[config.mk]
export PLATFORM = asap7
export DESIGN_NAME = imm_encoder
export DESIGN_NICKNAME = d
export VERILOG_FILES = /design/src/rtl/riscv_enc_pkg.sv /design/src/rtl/imm_range_chk.sv /design/src/rtl/imm_encoder.sv
export SDC_FILE = /design/constraint.sdc
export NUM_CORES = 1
export LEC_CHECK = 0
export BUFFER_PORTS_ARGS = -buffer_cell BUFx2_ASAP7_75t_R
export CAP_MARGIN = 30
export CORE_ASPECT_RATIO = 1.4
export CORE_MARGIN = 0.75
export CORE_UTILIZATION = 30
export CORNER = BC
export DETAILED_ROUTE_END_ITERATION = 10
export GPL_ROUTABILITY_DRIVEN = 0
export HOLD_SLACK_MARGIN = 12.0
export SKIP_LAST_GASP = 1
export SLEW_MARGIN = 5
export SYNTH_ARGS = -nofsm -noshare
export SYNTH_HDL_FRONTEND = slang
export SYNTH_SLANG_ARGS = --single-unit
[constraint.sdc]
# times in ps, capacitances in fF
create_clock -name clk -period 245 [get_ports clk]
set_input_delay 36.75 -clock clk [delete_from_list [all_inputs] [get_ports clk]]
set_output_delay 36.75 -clock clk [all_outputs]
set_load 1 [all_outputs]
[src/rtl/riscv_enc_pkg.sv]
// Shared encoding vocabulary for the instruction builder: request formats,
// FSM states, base opcodes and the per-format field packers.
package riscv_enc_pkg;

  typedef enum logic [2:0] {
    FMT_I  = 3'd0,
    FMT_S  = 3'd1,
    FMT_B  = 3'd2,
    FMT_U  = 3'd3,
    FMT_J  = 3'd4,
    FMT_LI = 3'd5
  } fmt_e;

  typedef enum logic [1:0] {
    S_IDLE = 2'd0,
    S_ONE  = 2'd1,
    S_LUI  = 2'd2,
    S_ADDI = 2'd3
  } state_e;

  localparam logic [6:0] OPC_LUI    = 7'b0110111;
  localparam logic [6:0] OPC_OPIMM  = 7'b0010011;
  localparam logic [6:0] OPC_LOAD   = 7'b0000011;
  localparam logic [6:0] OPC_STORE  = 7'b0100011;
  localparam logic [6:0] OPC_BRANCH = 7'b1100011;
  localparam logic [6:0] OPC_JAL    = 7'b1101111;
  localparam logic [6:0] OPC_JALR   = 7'b1100111;
  localparam logic [6:0] OPC_SYSTEM = 7'b1110011;

  // Each packer takes only the immediate bits its format can carry, so the
  // caller decides the truncation explicitly.
  function automatic logic [31:0] pack_i(input logic [11:0] imm, input logic [4:0] rs1,
                                         input logic [2:0] f3, input logic [4:0] rd,
                                         input logic [6:0] op);
    return {imm, rs1, f3, rd, op};
  endfunction

  function automatic logic [31:0] pack_s(input logic [11:0] imm, input logic [4:0] rs2,
                                         input logic [4:0] rs1, input logic [2:0] f3,
                                         input logic [6:0] op);
    return {imm[11:5], rs2, rs1, f3, imm[4:0], op};
  endfunction

  function automatic logic [31:0] pack_b(input logic [12:1] imm, input logic [4:0] rs2,
                                         input logic [4:0] rs1, input logic [2:0] f3,
                                         input logic [6:0] op);
    return {imm[12], imm[10:5], rs2, rs1, f3, imm[4:1], imm[11], op};
  endfunction

  function automatic logic [31:0] pack_u(input logic [31:12] imm, input logic [4:0] rd,
                                         input logic [6:0] op);
    return {imm, rd, op};
  endfunction

  function automatic logic [31:0] pack_j(input logic [20:1] imm, input logic [4:0] rd,
                                         input logic [6:0] op);
    return {imm[20], imm[10:1], imm[11], imm[19:12], rd, op};
  endfunction

endpackage

[src/rtl/imm_range_chk.sv]
// Decides whether an immediate fits the format it is being packed into.
module imm_range_chk
  import riscv_enc_pkg::*;
(
  input  fmt_e        fmt_i,
  input  logic [31:0] imm_i,
  output logic        err_o
);

  // Sign-extension checks: every bit above the field's top bit must match
  // the sign bit; branch/jump offsets must also be halfword aligned.
  always_comb begin
    err_o = 1'b0;
    case (fmt_i)
      FMT_I, FMT_S: err_o = (imm_i[31:11] != {21{imm_i[31]}});
      FMT_B:        err_o = (imm_i[31:12] != {20{imm_i[31]}}) || imm_i[0];
      FMT_J:        err_o = (imm_i[31:20] != {12{imm_i[31]}}) || imm_i[0];
      FMT_U:        err_o = (imm_i[11:0] != 12'd0);
      FMT_LI:       err_o = 1'b0;
      default:      err_o = 1'b1;
    endcase
  end

endmodule

[src/rtl/imm_encoder.sv]
// Packs register/immediate requests into RV32I words and streams them out;
// LI is split into LUI+ADDI over two beats when needed.
module imm_encoder
  import riscv_enc_pkg::*;
#(
  parameter bit LI_OPT = 1'b1,
  parameter int CNT_W  = 16
) (
  input  logic             clk,
  input  logic             rst_n,
  input  logic             req_valid,
  output logic             req_ready,
  input  logic [2:0]       req_fmt,
  input  logic [6:0]       req_opcode,
  input  logic [2:0]       req_funct3,
  input  logic [4:0]       req_rd,
  input  logic [4:0]       req_rs1,
  input  logic [4:0]       req_rs2,
  input  logic [31:0]      req_imm,
  output logic             out_valid,
  input  logic             out_ready,
  output logic [31:0]      out_instr,
  output logic             out_err,
  output logic             out_last,
  output logic [CNT_W-1:0] word_cnt
);

  state_e           state_q, state_d;
  logic [31:0]      instr_q, instr_d;
  logic [31:0]      addi_q, addi_d;
  logic             err_q, err_d;
  logic             last_q, last_d;
  logic [CNT_W-1:0] cnt_q, cnt_d;

  fmt_e        fmt;
  logic        chk_err;
  logic [19:0] li_hi;
  logic [11:0] li_lo;
  logic [31:0] lui_word, addi_rd_word, addi_x0_word;
  logic [31:0] enc_word;
  logic        enc_last, enc_two;
  logic        handoff;

  assign fmt = fmt_e'(req_fmt);

  imm_range_chk u_chk (
    .fmt_i (fmt),
    .imm_i (req_imm),
    .err_o (chk_err)
  );

  // Adding 0x800 before dropping the low 12 bits only carries into bit 12
  // when imm[11] is set, so the rounding is a 20-bit increment.
  assign li_hi        = req_imm[31:12] + {19'd0, req_imm[11]};
  assign li_lo        = req_imm[11:0];
  assign lui_word     = pack_u(li_hi, req_rd, OPC_LUI);
  assign addi_rd_word = pack_i(li_lo, req_rd, 3'b000, req_rd, OPC_OPIMM);
  assign addi_x0_word = pack_i(li_lo, 5'd0, 3'b000, req_rd, OPC_OPIMM);

  // Encode the incoming request into its first word and note whether a
  // second (ADDI) beat has to follow.
  always_comb begin
    enc_word = '0;
    enc_last = 1'b1;
    enc_two  = 1'b0;
    case (fmt)
      FMT_I: enc_word = pack_i(req_imm[11:0], req_rs1, req_funct3, req_rd, req_opcode);
      FMT_S: enc_word = pack_s(req_imm[11:0], req_rs2, req_rs1, req_funct3, req_opcode);
      FMT_B: enc_word = pack_b(req_imm[12:1], req_rs2, req_rs1, req_funct3, req_opcode);
      FMT_U: enc_word = pack_u(req_imm[31:12], req_rd, req_opcode);
      FMT_J: enc_word = pack_j(req_imm[20:1], req_rd, req_opcode);
      FMT_LI: begin
        if (LI_OPT && (li_hi == 20'd0)) begin
          enc_word = addi_x0_word;
        end else if (LI_OPT && (li_lo == 12'd0)) begin
          enc_word = lui_word;
        end else begin
          enc_word = lui_word;
          enc_last = 1'b0;
          enc_two  = 1'b1;
        end
      end
      default: enc_word = '0;
    endcase
  end

  assign handoff = out_valid && out_ready;

  // Next-state logic: accept only when idle, hold the word under
  // backpressure, and swap in the stored ADDI right after the LUI leaves.
  always_comb begin
    state_d = state_q;
    instr_d = instr_q;
    addi_d  = addi_q;
    err_d   = err_q;
    last_d  = last_q;
    cnt_d   = cnt_q;
    if (handoff && (cnt_q != {CNT_W{1'b1}})) begin
      cnt_d = cnt_q + CNT_W'(1);
    end
    case (state_q)
      S_IDLE: begin
        if (req_valid) begin
          instr_d = enc_word;
          err_d   = chk_err;
          last_d  = enc_last;
          addi_d  = addi_rd_word;
          state_d = enc_two ? S_LUI : S_ONE;
        end
      end
      S_ONE, S_ADDI: begin
        if (out_ready) state_d = S_IDLE;
      end
      S_LUI: begin
        if (out_ready) begin
          instr_d = addi_q;
          err_d   = 1'b0;
          last_d  = 1'b1;
          state_d = S_ADDI;
        end
      end
      default: state_d = S_IDLE;
    endcase
  end

  // State and output registers; reset drops any pending ADDI.
  always_ff @(posedge clk) begin
    if (!rst_n) begin
      state_q <= S_IDLE;
      instr_q <= '0;
      addi_q  <= '0;
      err_q   <= 1'b0;
      last_q  <= 1'b0;
      cnt_q   <= '0;
    end else begin
      state_q <= state_d;
      instr_q <= instr_d;
      addi_q  <= addi_d;
      err_q   <= err_d;
      last_q  <= last_d;
      cnt_q   <= cnt_d;
    end
  end

  assign req_ready = (state_q == S_IDLE);
  assign out_valid = (state_q != S_IDLE);
  assign out_instr = instr_q;
  assign out_err   = err_q;
  assign out_last  = last_q;
  assign word_cnt  = cnt_q;

endmodule

== Word-level counts from Yosys, hierarchy flattened ==
Cells that the tools add are included.
Storage, ports and cells
  register bits after elaboration: 77
  input port bits: 64
  output and inout port bits: 52
Cells by class
  $add $sub $neg: 2
  eq/ne operators: 15
  muxes and demuxes: 23
  reductions and logical operators: 16
Operator list (number)
  $pmux 32 s6: 1
  $mux 32: 3
  $pmux 32 s2: 1
  $add 20x1->20: 1
  $logic_not 20->1: 1
  $ne 20x20->1: 1
  $ne 19x19->1: 1
  $add 16x1->16 const B: 1
  $ne 16x16->1 const B: 1
  $logic_not 12->1: 1
  $reduce_bool 12->1: 1
  $ne 11x11->1: 1
  $mux 1: 10
  $mux 2: 4
  $eq 3x2->1 const B: 2
  $eq 3x3->1 const B: 2
  $ne 2x2->1 const B: 3
  $pmux 2 s3: 1
  $reduce_and 3->1: 2
  $pmux 1 s5: 1
  $eq 2x2->1 const B: 2
  $pmux 1 s2: 2
  $reduce_bool 2->1: 2
  $reduce_or 2->1: 2
  7 further kinds: 9

== Depth between registers and ports, before layout ==
  depth after elaboration: 7
  depth in mapped cells: 8
  mapped depth without buffers: 7

== Cells and area by module ==
A second synthesis with hierarchy kept.
Unflattened totals
  cell total of the unflattened synthesis: 589
  area total of the unflattened synthesis: 70.553 µm²
Modules (own cells, without submodules)
  imm_encoder: times used 1, cells an instance 552, area each 66.718 µm², seq. area each 20.412 µm²
  imm_range_chk: times used 1, cells an instance 37, area each 3.835 µm², seq. area each 0.000 µm²

== Worst setup path before layout ==
Ideal clock, no wire load.
  kind: reg2reg
  start: reg cnt_q[0] (netlist: word_cnt[0])
  end: reg cnt_q[14] (netlist: word_cnt[14])
  data arrival time: 219.6 ps
  data required time: 229.8 ps
  setup slack: 10.2 ps
  stages on the path, launching flop included: 7
  period minus slack after synthesis: 234.8 ps
  cell sequence: DFFHQNx1 > OR4x1 > OR4x2 > OR4x2 > OR3x1 > NAND2x1 > AND3x2
Between the ends
  cells in the longest elaborated chain, start to end: 2
  elaborated cells on any way between the ends: 3
  classes of those cells: add/sub (1); eq/ne (1); reduce/logical (1)
Ends and longest elaborated chain
  start, declared: line imm_encoder.sv:33  | logic [CNT_W-1:0] cnt_q, cnt_d;
  start signal, assigned: line imm_encoder.sv:141  | cnt_q <= cnt_d;
  branches (longest 2 deep; another with $add 16x1->16)
Parallel ways; which one is timed is not known.
A chain may end at the register's enable or synchronous reset.

== Final worst setup path ==
  start: reg cnt_q[1] (netlist: word_cnt[1])
  end: reg cnt_q[15] (netlist: word_cnt[15])
The elaborated chain is that of the path after synthesis.

==> results.md <==
- Largest net degree at the start of global routing: 32
- HPWL Detailed: 1380 um
- Hold crit path type: primary input to register
- Final wirelength: 1710 um
- First-pass GRT wire length: 2660 um
- Post-DRT Antenna Nets: 0
- Worst vdd ir: 4210 uV
- Nets@finish: 726
- IO Pins: 116
- Tcrit/Tclk final: 0.932
- Die area: 263 um^2
- Crit path DAT: 264 ps
- CTS clock-pin slew for the worst setup and hold paths: 20 ps
- Wire length on M3: 909 um
- Core box area: 214 um^2
- DR WL/cell: 2.15 um
- Most used cell, CP: OR4x2
- Post-placement setup slack: 10.0 ps
- Final Max Slew Viols: 0
- Total of fill cells in the finished design: 1093
- Detailed Route Iter0 Violations: 159
- Die Ht: 18.9 um
- Final Skew: 2.38 ps
- Worst Max-Slew Pin Slew: 95.8 ps
- CP max FO: 6
- CP Cell Sequence: OR4x1, OR4x2, OR4x2, OR3x1, OA21x2, NOR2x1
- Min setup slack post-route: 16.7 ps
- Layout area overhead: 22.7%
- Leakage: 48.0 nW
- Synth Cell Area: 64.8 um^2
- Crit path required time: 281 ps
- Yosys top cell by area: DFFHQNx1
- Total grt overflow: 0
- Wire length on M4: 128 um
- Mapped Cells: 538
- Unrepaired setup endpoints after global routing: false
- Final hold vios: 0
- Standard-cell rows: 64
- Synth Warn #: 1
- Final instance count without filler cells: 794
- Top cell type's share of synthesized area: 0.315
- Post-route minimum period: 228 ps
- Vias in the first global route: 5275
- Flops & latches, synth: 70
- Crit path capture type: register
- Cell count after placement: 767
- Worst path max stage delay: 47 ps
- Share of layout cells above drive strength 1: 0.437
- Total CTS buffers: 9
- Kind of critical path: register to register
- Number of gates resized after CTS: 0
- Slew HR: 0.701
- Antenna Cells: 0
- Via count: 5581
- Worst-case clock buffer depth: 2
- CP max stage cell: DFFHQNx1
- CP Launch Type: register
- Die Span X: 13.9 um
- Clock Sinks: 70
- Via/cell ratio: 7.03
- Syn Area/Cell: 0.120 um^2
- Top delay family on crit path: simple AND/OR/NAND/NOR gates
- Outcome: complete, no violations
- Clock root cell: BUFx4
- Max Clock Freq: 4.38 GHz
- Skew-Pair Late Insertion Delay: 47 ps
- Max H-tree Level: 3
- Leading post-synthesis cells by cell area: DFFHQNx1 31%, OA21x2 5.7%, AND3x1 5.4%, AO221x1 5.4%, INVx1 5.2%
- Power per Cell Area: 15000 nW/um^2
- Overall routing resource usage: 0.0790
- Port Buffers: 115
- Seq/Total Area, Yosys: 0.315
- CP Buf/Inv Count: 0
- Synth Net Count: 602
- Post-CTS setup buffers: 0
- Initial core utilization: 0.303
- M2 WL: 594 um
- CTS tree: built
- # setup viols final: 0
- # DRC: 0
- Max Cap Viol: 0
- Cell variety after synth: 36
- Post-CTS Hold Buffers: 10
- Setup TNS Final: 0 ps
- Drt first pass iters: 4
cell families (layout without fill, tap and decap cells):
logic type | Yosys count | count (layout) | share of synthesized area
AND/OR/NAND/NOR | 177 | 177 | 0.250
flip-flops | 70 | 70 | 0.315
buffers and inverters | 112 | 240 | 0.0913
AO/OA/AOI/OAI | 166 | 166 | 0.311
XOR/XNOR | 13 | 13 | 0.0324
synthesized netlist by cell type (all sizes together):
library cell,instances
INV,78
DFFHQN,70
AND3,41
OA21,36
AND2,34
BUF,34
NAND2,31
OA211,28
AO221,24
AO21,19
OR3,16
NOR2,15
OR4,14
AO22,12
AND4,11
OAI21,10
OAI22,10
AOI21,8
OR2,8
XOR2,8
AO32,7
AOI221,5
XNOR2,5
AOI22,3
OR5,3
AND5,2
AO222,2
NAND3,2
OA22,1
OA33,1
worst paths after layout:
path / startpoint / slack, ps / to / cells after the start
max: word_cnt[1]$_SDFFE_PN0P_ / 17 / word_cnt[15]$_SDFFE_PN0P_ / 6
min: req_opcode[4] / 14 / out_instr[4]$_SDFFE_PN0P_ / 3
max reg2reg: word_cnt[1]$_SDFFE_PN0P_ / 17 / word_cnt[15]$_SDFFE_PN0P_ / 6
min reg2reg: out_last$_SDFFE_PN0P_ / 43 / out_last$_SDFFE_PN0P_ / 1
metrics by stage:
step / utilization / power, mW / hold WS [ps] / cell area, um^2
after CTS: 0.371 / 1.20 / 12.4 / 79.3
after global placement: 0.357 / 0.780 / 43.0 / 76.2
final: 0.372 / 1.19 / 14.1 / 79.5
after floorplan: - / 0.700 / 40.7 / 64.8
after detailed placement: 0.357 / 0.782 / 42.1 / 76.2
after global routing: 0.372 / 1.22 / 12.2 / 79.5
cells in the final DEF (no fill, tap or decap), types with 9 or more instances in the layout:
| cell type | n |
|---|---|
| DFFHQNx1 | 70 |
| NAND2x1 | 31 |
| BUFx4 | 9 |
| INVx1 | 77 |
| AO221x1 | 24 |
| BUFx3 | 20 |
| AND2x2 | 34 |
| AND3x1 | 40 |
| AND4x1 | 11 |
| AO22x1 | 12 |
| AO21x1 | 19 |
| OA211x2 | 28 |
| OR4x1 | 10 |
| NOR2x1 | 15 |
| BUFx2 | 127 |
| OAI21x1 | 10 |
| OA21x2 | 36 |
| OR3x1 | 15 |
| OAI22x1 | 10 |
routing by layer:
metal,up-vias,part of all wire,GRT usage
M4,83,0.075,0.0177
M2,3007,0.35,0.160
M3,316,0.53,0.174
M6,0,0,0
M5,0,0.046,0.0289
M7,-,0,0
M1,2175,-,-
area by class of cell:
| type | count | area [um^2] | area share |
|---|---|---|---|
| multi-input combinational | 356 | 38.5 | 0.484 |
| sequential | 70 | 20.4 | 0.257 |
| timing repair buffer | 147 | 11.0 | 0.138 |
| tap | 128 | 3.73 | 0.0470 |
| inverter | 78 | 3.43 | 0.0431 |
| clock buffer | 13 | 2.26 | 0.0284 |
| clock inverter | 2 | 0.175 | 0.00220 |
report_power, final:
| part | switching (mW) | leakage [nW] | internal, mW | total (mW) |
|---|---|---|---|---|
| Clock | 0.166 | 2.19 | 0.256 | 0.422 |
| Sequential | 0.0216 | 11.4 | 0.471 | 0.493 |
| Combinational | 0.138 | 34.4 | 0.139 | 0.277 |
| Total | 0.326 | 48.0 | 0.867 | 1.19 |
tightest hold or removal path, delay by kind of cell:
kind,cells,cell delay (ps)
buf+inv,1,10
compound gates,2,28
sequential cells by signal, summed over array words and instances (netlist names):
register   flops
out_err        1
out_last       1
out_instr     32
word_cnt      16
state_q        2
addi_q        18
Note: power is estimated with default switching activity, not from simulation.
